--- src/rtl/wb_port_arbiter.sv ---
// Shares the register-file/PS write port between the memory return path (always wins)
// and the ALU writeback path, which is parked in an in-order skid FIFO when it loses.
module wb_port_arbiter #(
  parameter int DEPTH  = 4,
  parameter int ADDR_W = 4,
  parameter int DATA_W = 16
) (
  input  logic                       clk,
  input  logic                       rst,
  input  logic                       alu_valid,
  input  logic                       alu_reg_write,
  input  logic [ADDR_W-1:0]          alu_reg_addr,
  input  logic [DATA_W-1:0]          alu_reg_data,
  input  logic                       alu_ps_write,
  input  logic                       alu_ps_data,
  output logic                       alu_ready,
  input  logic                       mem_valid,
  input  logic                       mem_reg_write,
  input  logic [ADDR_W-1:0]          mem_reg_addr,
  input  logic [DATA_W-1:0]          mem_reg_data,
  input  logic                       mem_ps_write,
  input  logic                       mem_ps_data,
  output logic                       wb_reg_write,
  output logic [ADDR_W-1:0]          wb_reg_addr,
  output logic [DATA_W-1:0]          wb_reg_data,
  output logic                       wb_ps_write,
  output logic                       wb_ps_data,
  output logic [$clog2(DEPTH+1)-1:0] pending_count
);

  localparam int PTR_W = $clog2(DEPTH);
  localparam int CNT_W = $clog2(DEPTH+1);

  logic [DEPTH-1:0]  q_reg_write;
  logic [ADDR_W-1:0] q_reg_addr [DEPTH];
  logic [DATA_W-1:0] q_reg_data [DEPTH];
  logic [DEPTH-1:0]  q_ps_write;
  logic [DEPTH-1:0]  q_ps_data;

  logic [PTR_W-1:0]  rd_ptr;
  logic [PTR_W-1:0]  wr_ptr;

  logic mem_win;
  logic fifo_empty;
  logic alu_useful;
  logic push;
  logic pop;
  logic bypass;

  always_comb begin
    alu_ready  = (pending_count < CNT_W'(DEPTH));
    mem_win    = mem_valid && (mem_reg_write || mem_ps_write);
    fifo_empty = (pending_count == '0);
    // Accepted entries that write nothing are dropped here, never queued or output.
    alu_useful = alu_valid && alu_ready && (alu_reg_write || alu_ps_write);
    pop        = !mem_win && !fifo_empty;
    bypass     = !mem_win && fifo_empty && alu_useful;
    push       = alu_useful && !bypass;
  end

  // FIFO storage; squash runs before the push so the same-cycle entry is never cleared.
  always_ff @(posedge clk) begin
    if (mem_win) begin
      for (int i = 0; i < DEPTH; i++) begin
        if (mem_reg_write && (q_reg_addr[i] == mem_reg_addr))
          q_reg_write[i] <= 1'b0;
        if (mem_ps_write)
          q_ps_write[i] <= 1'b0;
      end
    end
    if (push) begin
      q_reg_write[wr_ptr] <= alu_reg_write;
      q_reg_addr[wr_ptr]  <= alu_reg_addr;
      q_reg_data[wr_ptr]  <= alu_reg_data;
      q_ps_write[wr_ptr]  <= alu_ps_write;
      q_ps_data[wr_ptr]   <= alu_ps_data;
    end
  end

  always_ff @(posedge clk) begin
    if (rst) begin
      rd_ptr        <= '0;
      wr_ptr        <= '0;
      pending_count <= '0;
    end else begin
      if (push)
        wr_ptr <= wr_ptr + PTR_W'(1);
      if (pop)
        rd_ptr <= rd_ptr + PTR_W'(1);
      case ({push, pop})
        2'b10:   pending_count <= pending_count + CNT_W'(1);
        2'b01:   pending_count <= pending_count - CNT_W'(1);
        default: pending_count <= pending_count;
      endcase
    end
  end

  // Output stage: winner registered onto the write port, one cycle latency.
  always_ff @(posedge clk) begin
    if (rst) begin
      wb_reg_write <= 1'b0;
      wb_reg_addr  <= '0;
      wb_reg_data  <= '0;
      wb_ps_write  <= 1'b0;
      wb_ps_data   <= 1'b0;
    end else if (mem_win) begin
      wb_reg_write <= mem_reg_write;
      wb_reg_addr  <= mem_reg_addr;
      wb_reg_data  <= mem_reg_data;
      wb_ps_write  <= mem_ps_write;
      wb_ps_data   <= mem_ps_data;
    end else if (pop) begin
      wb_reg_write <= q_reg_write[rd_ptr];
      wb_reg_addr  <= q_reg_addr[rd_ptr];
      wb_reg_data  <= q_reg_data[rd_ptr];
      wb_ps_write  <= q_ps_write[rd_ptr];
      wb_ps_data   <= q_ps_data[rd_ptr];
    end else if (bypass) begin
      wb_reg_write <= alu_reg_write;
      wb_reg_addr  <= alu_reg_addr;
      wb_reg_data  <= alu_reg_data;
      wb_ps_write  <= alu_ps_write;
      wb_ps_data   <= alu_ps_data;
    end else begin
      wb_reg_write <= 1'b0;
      wb_ps_write  <= 1'b0;
    end
  end

endmodule

--- config.mk ---
export PLATFORM = asap7
export DESIGN_NAME = wb_port_arbiter
export DESIGN_NICKNAME = d
export VERILOG_FILES = /design/src/rtl/wb_port_arbiter.sv
export SDC_FILE = /design/constraint.sdc
export NUM_CORES = 1
export LEC_CHECK = 0
export BUFFER_PORTS_ARGS = -buffer_cell BUFx2_ASAP7_75t_R
export CORE_MARGIN = 2
export CORE_UTILIZATION = 25
export CORNER = TC
export DETAILED_ROUTE_END_ITERATION = 10
export HOLD_SLACK_MARGIN = 6.0
export PLACE_DENSITY = 0.44
export SYNTH_ARGS = -nofsm -noshare
export SYNTH_HDL_FRONTEND = slang
export SYNTH_SLANG_ARGS = --single-unit
--- constraint.sdc ---
# times in ps, capacitances in fF
create_clock -name clk -period 360 [get_ports clk]
set_input_delay 18 -clock clk [delete_from_list [all_inputs] [get_ports clk]]
set_output_delay 18 -clock clk [all_outputs]
set_load 2 [all_outputs]
== Yosys cells after proc, flatten, opt, wreduce, memory -nomap -nowiden ==
Memories as Yosys holds them, arrays and structs flattened. A register that Yosys moved wholly into a read port is not among the register bits.
Index checks and enable logic that the tools add are counted.
Cells by class
  add/sub/neg operators: 4
  order comparisons: 4
  eq/ne operators: 6
  mux-type cells: 45
  reduce and logical (&&, ||, !) cells: 20
Operators by type and width (count)
  $mux W16: 3
  $mux W4: 7
  $mux W1: 23
  $eq A4 B4 Y1: 4
  $bwmux W4: 3
  $logic_and A1 B1 Y1: 12
  $mux W2: 4
  $bmux W1 S2: 3
  $lt A2 B3 Y1 const B: 2
  $pmux W3 S2: 1
  $add A2 B1 Y2 const B: 2
  $add A3 B1 Y3 const B: 1
  $logic_not A1 Y1: 3
  $logic_not A3 Y1: 1
  $lt A3 B3 Y1 const B: 1
  $reduce_bool A3 Y1: 1
  $sub A3 B1 Y3 const B: 1
  $demux W1 S2: 1
  $eq A2 B1 Y1 const B: 1
  $eq A2 B2 Y1 const B: 1
  $ge A2 B1 Y1 const B: 1
  $logic_or A1 B1 Y1: 2
  $reduce_bool A2 Y1: 1
Word-level totals
  flip-flop bits (word level): 42
  memory bits (writable): 80
  input bits: 50
  memories kept: 2
Memories
  q_reg_data: words 4, width 16, read ports 1, clocked after Yosys merged registers in 1, write ports 1, RTL line 36  | logic [DATA_W-1:0] q_reg_data [DEPTH];
  q_reg_addr: words 4, width 4, read ports 5, clocked after Yosys merged registers in 1, write ports 1, RTL line 35  | logic [ADDR_W-1:0] q_reg_addr [DEPTH];

== Depth between registers and ports, before layout ==
Gate-level depths: netlist of the first run.
  depth in word-level cells: 9
  depth in mapped cells: 8
  mapped depth without buffers: 4

== Worst setup path before layout of the first run ==
No wires, ideal clock.
  path kind: register to register
  from: register pending_count[2]
  to: register q_ps_data[3]
  setup time: 17.0 ps
  arrival time: 262.8 ps
  slack: 80.2 ps
  cell stages (with the launch flop): 8
  period minus slack after synthesis: 279.8 ps
  path through: DFFHQNx1 OA211x2 BUFx6f OA211x2 BUFx6f BUFx12f NOR2x1 AO21x2
Between the ends
  cells in the longest elaborated chain, start to end: 6
RTL lines
  from (decl): RTL line 28  | output logic [$clog2(DEPTH+1)-1:0] pending_count
  from (signal assigned): RTL line 91  | 2'b10: pending_count <= pending_count + CNT_W'(1);
  from (signal assigned): RTL line 92  | 2'b01: pending_count <= pending_count - CNT_W'(1);
  from (signal assigned): RTL line 93  | default: pending_count <= pending_count;
  $lt A3 B3 Y1: RTL line 51  | alu_ready = (pending_count < CNT_W'(DEPTH));
  $logic_and A1 B1 Y1 (2 in series): RTL line 55  | alu_useful = alu_valid && alu_ready && (alu_reg_write || alu_ps_write);
  $logic_and A1 B1 Y1: RTL line 57  | bypass = !mem_win && fifo_empty && alu_useful;
  $logic_not A1 Y1: RTL line 58  | push = alu_useful && !bypass;
  $logic_and A1 B1 Y1 *: RTL line 58
  to (signal, indexed assignment): RTL line 76  | q_ps_data[wr_ptr] <= alu_ps_data;
  to (decl): RTL line 38  | logic [DEPTH-1:0] q_ps_data;
Mark *: on every way between the ends. The rest lies on a longest branch, timed or not.
A chain may end at the register's enable or synchronous reset.

== Worst setup path in the final report of the first run ==
  from: register pending_count[2]
  to: memory q_reg_data[1][7]
Between the ends
  cells in the longest elaborated chain, start to end: 8
RTL lines
  $lt A3 B3 Y1: RTL line 51
  $logic_and A1 B1 Y1 (2 in series): RTL line 55
  $logic_and A1 B1 Y1: RTL line 57
  $logic_not A1 Y1: RTL line 58
  $logic_and A1 B1 Y1 *: RTL line 58
  $mux W1 *: RTL line 71  | if (push) begin
  $mux W1 (implied by the code) *: RTL line 74  | q_reg_data[wr_ptr] <= alu_reg_data;
  to (decl): RTL line 36
Marks and branches as above.

==> impl_metrics.xml, run 1 <==
<?xml version="1.0" encoding="UTF-8"?>
<metrics>
  <group name="synth">
    <metric name="yosysSeqAreaShare" unit="%">38.68</metric>
    <metric name="synth-warning-count" unit="">1</metric>
    <metric name="synth_cells" unit="">706</metric>
    <metric name="mappedNetlistArea" unit="µm²">93.47</metric>
    <metric name="postSynthAreaPerCell" unit="µm²">0.1324</metric>
    <metric name="synth.ff_latch_count" unit="">124</metric>
    <metric name="syn_nets" unit="">756</metric>
    <metric name="post_synth_cell_types" unit="">29</metric>
  </group>
  <group name="setup_path">
    <metric name="worst-path-max-fanout" unit="">21</metric>
    <metric name="timing.setup.critical_path_class" unit="">reg -&gt; reg</metric>
    <metric name="crit_required" unit="ps">430</metric>
    <metric name="crit_path_start_kind" unit="">register</metric>
    <metric name="crit_arrival" unit="ps">383</metric>
    <metric name="timing.critical_path.to_type" unit="">register</metric>
  </group>
  <group name="layout">
    <metric name="most-common-layout-cells" unit="">253 x BUFx2_ASAP7_75t_R, 123 x DFFHQNx1_ASAP7_75t_R, 82 x INVx1_ASAP7_75t_R, 68 x AO21x1_ASAP7_75t_R, 57 x OA211x2_ASAP7_75t_R</metric>
    <metric name="layout_commonest_cell" unit="">BUFx2_ASAP7_75t_R</metric>
    <metric name="design.final.nets" unit="">985</metric>
    <metric name="ratio_of_cells_with_drive_above_1_in_the_final_layout" unit="%">44.46</metric>
    <metric name="n_antenna_cell" unit="">0</metric>
    <metric name="area_delta_synth_final" unit="%">25.83</metric>
  </group>
  <group name="clock_tree">
    <metric name="cts_setup_buffers" unit="">0</metric>
    <metric name="clk_pin_slew_worst_paths" unit="ps">16</metric>
    <metric name="insertion_delay" unit="ps">84</metric>
    <metric name="cts-htree-levels" unit="">4</metric>
    <metric name="clkSinkCount" unit="">124</metric>
    <metric name="cts.root.buffer_cell" unit="">BUFx4_ASAP7_75t_R</metric>
    <metric name="tritoncts_clock_tree" unit="">done</metric>
    <metric name="numCtsBuffers" unit="">17</metric>
    <metric name="cts.path.max_buffers" unit="">2</metric>
  </group>
  <group name="hold_path">
    <metric name="hold_path.class" unit="">in -&gt; reg</metric>
  </group>
  <group name="floorplanning">
    <metric name="die-area" unit="µm²">544.6</metric>
    <metric name="start_util" unit="%">25.29</metric>
    <metric name="design.core.area" unit="µm²">369.6</metric>
    <metric name="io-pin-count" unit="">77</metric>
    <metric name="die_width" unit="µm">23.34</metric>
    <metric name="num_rows" unit="">71</metric>
    <metric name="vertical_die_dimension" unit="µm">23.34</metric>
  </group>
  <group name="drt">
    <metric name="m3_length" unit="µm">1191</metric>
    <metric name="initial_drt_markers" unit="">154</metric>
    <metric name="number_of_remaining_drc_errors" unit="">0</metric>
    <metric name="avgViaCountPerCell" unit="">6.716</metric>
    <metric name="wl_m2" unit="µm">1149</metric>
    <metric name="dr_vias" unit="">7314</metric>
    <metric name="m4RoutedLength" unit="µm">143</metric>
    <metric name="antenna_violating_nets_post_route" unit="">0</metric>
    <metric name="post_drt_wl_per_cell" unit="µm">2.345</metric>
    <metric name="drt_pre_antenna_iters" unit="">4</metric>
    <metric name="route.final.wire_length" unit="µm">2554</metric>
  </group>
  <group name="placed_design">
    <metric name="gp_congestion" unit="">0.5349</metric>
    <metric name="place.port_buffers" unit="">76</metric>
    <metric name="hpwlAfterDp" unit="µm">1642</metric>
  </group>
  <group name="sta">
    <metric name="drv_slew" unit="">0</metric>
    <metric name="rsz0062_at_grt" unit="">no</metric>
    <metric name="setup_tns" unit="ps">0</metric>
    <metric name="finalCriticalPeriod" unit="ps">312.9</metric>
    <metric name="hold_violations" unit="">0</metric>
    <metric name="final_min_period_over_clock_period" unit="%">86.91</metric>
    <metric name="final-setup-viol-count" unit="">0</metric>
    <metric name="post_route_skew" unit="ps">5.013</metric>
    <metric name="worst_slew_pin_slew" unit="ps">151.3</metric>
    <metric name="achievable-frequency" unit="GHz">3.196</metric>
    <metric name="timing.slew.headroom" unit="%">52.73</metric>
  </group>
  <group name="grt">
    <metric name="grt_max_degree" unit="">57</metric>
    <metric name="grt_pass1_vias" unit="">6922</metric>
    <metric name="total_routing_usage_gr" unit="%">5.716</metric>
    <metric name="wire_length_of_the_first_global_routing_pass" unit="µm">3853</metric>
    <metric name="gr-total-overflow" unit="">0</metric>
  </group>
  <group name="pwr">
    <metric name="internal_power" unit="mW">1.110</metric>
    <metric name="ir_worst_vdd" unit="V">0.003754</metric>
    <metric name="p_switching" unit="µW">449.4</metric>
    <metric name="pwr-share-clk" unit="%">30.4</metric>
    <metric name="powerDensity" unit="mW/mm²">13260</metric>
    <metric name="total_leakage_power" unit="nW">99.73</metric>
    <metric name="power.sequential.fraction" unit="%">41.9</metric>
    <metric name="finalPower" unit="mW">1.560</metric>
    <metric name="power_frac_comb" unit="%">27.8</metric>
    <metric name="netSwitchingFraction" unit="%">28.81</metric>
  </group>
  <group name="status">
    <metric name="outcome" unit="">complete, no violations</metric>
  </group>
  <group name="job">
    <metric name="cap_violations" unit="">0</metric>
  </group>
</metrics>
what timing repair did:
item | CTS | global route
gates resized for setup | 0 | 0
endpoints found under the hold margin | 119 | 0
hold buffers | 176 | 0
Yosys cell counts (all sizes together):
cell,count,share of area (%)
OA21,18,2.0
AND3,27,2.5
OR5,3,0.37
AO22,1,0.14
INV,82,3.8
AOI221,19,4.1
OA211,57,7.1
AOI211,20,3.7
AOI21,22,2.7
NAND3,1,0.17
NAND2,56,5.2
AND2,7,0.66
OR2,3,0.28
DFFHQN,124,39
AO32,6,0.75
OR3,6,0.56
NOR3,1,0.17
AND4,21,2.3
OAI21,20,2.5
AO221,4,0.62
NOR2,46,4.3
BUF,62,6.4
XNOR2,14,2.4
AO21,86,8.3
layout make-up:
cell class,instances,area (µm²)
inverter,82,3.587
clock buffer,22,4.636
multi-input combinational,438,47.71
timing repair buffer,272,20.30
clock inverter,9,1.079
tap,142,4.141
sequential,124,36.17
fill,1802,251.9
cell families after synthesis:
kind of cell | synth area share [%]
AND/OR/NAND/NOR | 16.58
XOR/XNOR | 2.402
buffers and inverters | 10.28
flip-flops | 38.68
AO/OA/AOI/OAI | 32.05
path summary, 6_finish.rpt:
kind | end | slack (ps) | startpoint | cells after the start
worst max-delay path | q_reg_data[1][7]$_DFFE_PP_ | 47 | pending_count[2]$_SDFFE_PP0P_ | 5
worst min-delay path | q_ps_write[0]$_DFF_P_ | 9 | mem_ps_write | 5
worst max register to register | q_reg_data[1][7]$_DFFE_PP_ | 47 | pending_count[2]$_SDFFE_PP0P_ | 5
worst min register to register | q_reg_addr[2][2]$_DFFE_PP_ | 64 | q_reg_addr[2][2]$_DFFE_PP_ | 1
worst max-delay path: stages, from the launching register on:
cell                  delay, ps
DFFHQNx1_ASAP7_75t_R         54
OA211x2_ASAP7_75t_R          62
OA211x2_ASAP7_75t_R          77
NAND2x1_ASAP7_75t_R          21
BUFx3_ASAP7_75t_R            43
OA21x2_ASAP7_75t_R           32
metal layers:
metal | vias up | global-route usage [%] | part of all wire [%]
M1 | 2917 | - | -
M2 | 4049 | 13.67 | 45
M3 | 282 | 11.24 | 47
M4 | 66 | 1.504 | 5.6
M5 | 0 | 1.315 | 2.7
M6 | 0 | 0 | 0
M7 | - | 0 | 0
state kept, by name, summed over array words and instances, names as in the netlist, 2 cells and up, named ones only:
| name | cells |
|---|---|
| q_reg_data | 64 |
| q_reg_addr | 16 |
| wb_reg_data | 16 |
| q_ps_data | 4 |
| q_ps_write | 4 |
| q_reg_write | 4 |
| wb_reg_addr | 4 |
| pending_count | 3 |
| rd_ptr | 2 |
| wr_ptr | 2 |
power groups by stage:
stage / Combinational [mW] / Sequential (mW) / Clock, mW
4_1_cts: 0.435 / 0.654 / 0.481
5_1_grt: 0.461 / 0.659 / 0.492
3_3_place_gp: 0.371 / 0.668 / 0
6_report: 0.433 / 0.653 / 0.474
2_1_floorplan: 0.324 / 0.658 / 0
3_5_place_dp: 0.371 / 0.667 / 0
metrics by stage:
stage                     cells  setup WS (ps)  utilization [%]  hold WS, ps  instance area [µm²]
after floorplan             706          80.23                -        26.20                93.47
after global placement      882          55.91            26.81        51.18                99.07
after detailed placement    882          49.10            26.81        50.88                99.07
after CTS                  1089          48.06            31.83        6.032                117.6
after global routing       1089          35.20            31.83        7.036                117.6
final                      1089          47.14            31.83        9.300                117.6
No activity file was read; power rests on OpenSTA's default activity.
==> run 2, diff against run 1 <==
--- a/config.mk
+++ b/config.mk
@@ -11,7 +11,7 @@
 export CORNER = TC
 export DETAILED_ROUTE_END_ITERATION = 10
 export HOLD_SLACK_MARGIN = 6.0
-export PLACE_DENSITY = 0.44
+export PLACE_DENSITY = 0.47
 export SYNTH_ARGS = -nofsm -noshare
 export SYNTH_HDL_FRONTEND = slang
 export SYNTH_SLANG_ARGS = --single-unit
==> impl_metrics.xml, run 2 (synthesized netlist as in run 1, its figures left out) <==
<?xml version="1.0" encoding="UTF-8"?>
<metrics>
  <group name="floorplanning">
    <metric name="die-area" unit="µm²">544.6</metric>
    <metric name="vertical_die_dimension" unit="µm">23.34</metric>
    <metric name="start_util" unit="%">25.29</metric>
    <metric name="num_rows" unit="">71</metric>
    <metric name="io-pin-count" unit="">77</metric>
    <metric name="die_width" unit="µm">23.34</metric>
    <metric name="design.core.area" unit="µm²">369.6</metric>
  </group>
  <group name="pwr">
    <metric name="power.sequential.fraction" unit="%">42.2</metric>
    <metric name="finalPower" unit="mW">1.559</metric>
    <metric name="powerDensity" unit="mW/mm²">13280</metric>
    <metric name="pwr-share-clk" unit="%">30.1</metric>
    <metric name="internal_power" unit="mW">1.131</metric>
    <metric name="total_leakage_power" unit="nW">100.4</metric>
    <metric name="ir_worst_vdd" unit="V">0.004631</metric>
    <metric name="power_frac_comb" unit="%">27.8</metric>
    <metric name="netSwitchingFraction" unit="%">27.42</metric>
    <metric name="p_switching" unit="µW">427.4</metric>
  </group>
  <group name="layout">
    <metric name="top_register" unit="">q_reg_data</metric>
    <metric name="design.final.nets" unit="">981</metric>
    <metric name="layout_commonest_cell" unit="">BUFx2_ASAP7_75t_R</metric>
    <metric name="area_delta_synth_final" unit="%">25.57</metric>
    <metric name="largest_register_ffs" unit="">64</metric>
    <metric name="instances_no_fill" unit="">1084</metric>
    <metric name="reg_top3" unit="">q_reg_data: 64 flops, q_reg_addr: 16 flops, wb_reg_data: 16 flops</metric>
    <metric name="n_antenna_cell" unit="">0</metric>
    <metric name="most-common-layout-cells" unit="">250 x BUFx2_ASAP7_75t_R, 123 x DFFHQNx1_ASAP7_75t_R, 82 x INVx1_ASAP7_75t_R, 68 x AO21x1_ASAP7_75t_R, 57 x OA211x2_ASAP7_75t_R</metric>
    <metric name="ratio_of_cells_with_drive_above_1_in_the_final_layout" unit="%">44.16</metric>
  </group>
  <group name="grt">
    <metric name="grt_max_degree" unit="">37</metric>
    <metric name="gr-total-overflow" unit="">0</metric>
    <metric name="total_routing_usage_gr" unit="%">5.622</metric>
    <metric name="grt_pass1_vias" unit="">6805</metric>
    <metric name="wire_length_of_the_first_global_routing_pass" unit="µm">3811</metric>
  </group>
  <group name="setup_path">
    <metric name="crit_path_start_kind" unit="">register</metric>
    <metric name="crit_required" unit="ps">429</metric>
    <metric name="worst-path-max-fanout" unit="">17</metric>
    <metric name="r2r_slack" unit="ps">52</metric>
    <metric name="crit_arrival" unit="ps">377</metric>
    <metric name="timing.setup.critical_path_class" unit="">reg -&gt; reg</metric>
    <metric name="timing.critical_path.to_type" unit="">register</metric>
  </group>
  <group name="drt">
    <metric name="post_drt_wl_per_cell" unit="µm">2.322</metric>
    <metric name="initial_drt_markers" unit="">245</metric>
    <metric name="m3_length" unit="µm">1201</metric>
    <metric name="drt_pre_antenna_iters" unit="">4</metric>
    <metric name="route.final.wire_length" unit="µm">2517</metric>
    <metric name="wl_m2" unit="µm">1118</metric>
    <metric name="antenna_violating_nets_post_route" unit="">0</metric>
    <metric name="avgViaCountPerCell" unit="">6.732</metric>
    <metric name="number_of_remaining_drc_errors" unit="">0</metric>
    <metric name="dr_vias" unit="">7297</metric>
    <metric name="m4RoutedLength" unit="µm">134</metric>
  </group>
  <group name="sta">
    <metric name="post_route_skew" unit="ps">4.682</metric>
    <metric name="timing.slew.headroom" unit="%">53.09</metric>
    <metric name="final-setup-viol-count" unit="">0</metric>
    <metric name="setup_tns" unit="ps">0</metric>
    <metric name="holdWs" unit="ps">8.068</metric>
    <metric name="worst_slew_pin_slew" unit="ps">150.1</metric>
    <metric name="drv_slew" unit="">0</metric>
    <metric name="hold_violations" unit="">0</metric>
    <metric name="achievable-frequency" unit="GHz">3.245</metric>
    <metric name="final_min_period_over_clock_period" unit="%">85.59</metric>
    <metric name="final_setup_slack_of_the_worst_path" unit="ps">51.87</metric>
    <metric name="finalCriticalPeriod" unit="ps">308.1</metric>
    <metric name="rsz0062_at_grt" unit="">no</metric>
  </group>
  <group name="clock_tree">
    <metric name="insertion_delay" unit="ps">83</metric>
    <metric name="cts.path.max_buffers" unit="">2</metric>
    <metric name="cts-htree-levels" unit="">4</metric>
    <metric name="numCtsBuffers" unit="">17</metric>
    <metric name="clk_pin_slew_worst_paths" unit="ps">14</metric>
    <metric name="clkSinkCount" unit="">124</metric>
    <metric name="cts_setup_buffers" unit="">0</metric>
    <metric name="tritoncts_clock_tree" unit="">done</metric>
    <metric name="cts.root.buffer_cell" unit="">BUFx4_ASAP7_75t_R</metric>
  </group>
  <group name="placed_design">
    <metric name="total_placed_cells_including_tap_cells" unit="">882</metric>
    <metric name="hpwlAfterDp" unit="µm">1641</metric>
    <metric name="post-place-ws" unit="ps">67.78</metric>
    <metric name="gp_congestion" unit="">0.5430</metric>
    <metric name="place.port_buffers" unit="">76</metric>
  </group>
  <group name="job">
    <metric name="cap_violations" unit="">0</metric>
  </group>
  <group name="status">
    <metric name="outcome" unit="">complete, no violations</metric>
  </group>
  <group name="hold_path">
    <metric name="hold_path.class" unit="">in -&gt; reg</metric>
  </group>
</metrics>
## run 2: changes by cell type in the layout (fill, tap and decap cells not counted)
cell,change
BUFx3_ASAP7_75t_R,-5
INVx3_ASAP7_75t_R,-1
BUFx6f_ASAP7_75t_R,+5
BUFx4f_ASAP7_75t_R,+2
BUFx24_ASAP7_75t_R,-1
INVx5_ASAP7_75t_R,-3
BUFx10_ASAP7_75t_R,+4
INVx6_ASAP7_75t_R,-2
CKINVDCx5p33_ASAP7_75t_R,-1
BUFx2_ASAP7_75t_R,-3
## run 2: stage by stage
step	utilization, %	cell area [µm²]
floorplan	-	93.47
global placement	26.89	99.36
detailed placement	26.89	99.36
CTS	31.76	117.4
global route	31.76	117.4
finish	31.76	117.4
## run 2: per-layer routing
| layer | up-vias | part of all wire (%) | global-route usage (%) |
|---|---|---|---|
| M5 | 0 | 2.5 | 1.167 |
| M4 | 56 | 5.3 | 1.461 |
| M6 | 0 | 0 | 0 |
| M2 | 4046 | 44 | 13.46 |
| M7 | - | 0 | 0 |
| M1 | 2908 | - | - |
| M3 | 287 | 48 | 11.16 |
## run 2: path summary, 6_finish.rpt
path / end / startpoint / cells past startpoint
max reg2reg: wb_reg_data[15]$_SDFFE_PP0P_ / pending_count[0]$_SDFFE_PP0P_ / 6
max: wb_reg_data[15]$_SDFFE_PP0P_ / pending_count[0]$_SDFFE_PP0P_ / 6
min reg2reg: q_reg_addr[2][2]$_DFFE_PP_ / q_reg_addr[2][2]$_DFFE_PP_ / 1
min: wb_ps_write$_SDFF_PP0_ / mem_ps_write / 4
## run 2: power groups by stage
stage / registers, mW / logic, mW / clock network [mW]
floorplan: 0.658 / 0.324 / 0
global placement: 0.670 / 0.370 / 0
detailed placement: 0.670 / 0.370 / 0
CTS: 0.658 / 0.434 / 0.475
global route: 0.663 / 0.459 / 0.487
finish: 0.657 / 0.433 / 0.469
## run 2: critical path, cell delays in order (launching register included)
cell	delay [ps]
DFFHQNx1_ASAP7_75t_R	72
NAND3x1_ASAP7_75t_R	44
AND2x2_ASAP7_75t_R	77
BUFx6f_ASAP7_75t_R	42
OAI21x1_ASAP7_75t_R	14
AOI221x1_ASAP7_75t_R	15
BUFx2_ASAP7_75t_R	25
## run 2: area by class of cell
| cell class | instances | area [µm²] |
|---|---|---|
| tap | 142 | 4.141 |
| sequential | 124 | 36.17 |
| inverter | 82 | 3.587 |
| fill | 1791 | 252.2 |
| clock inverter | 2 | 0.1458 |
| multi-input combinational | 438 | 47.71 |
| clock buffer | 28 | 5.322 |
| timing repair buffer | 268 | 20.30 |
## run 2: timing repair
action | CTS | global route
hold buffers | 172 | 0
hold endpoints to repair | 115 | 0
gates resized for setup | 0 | 0
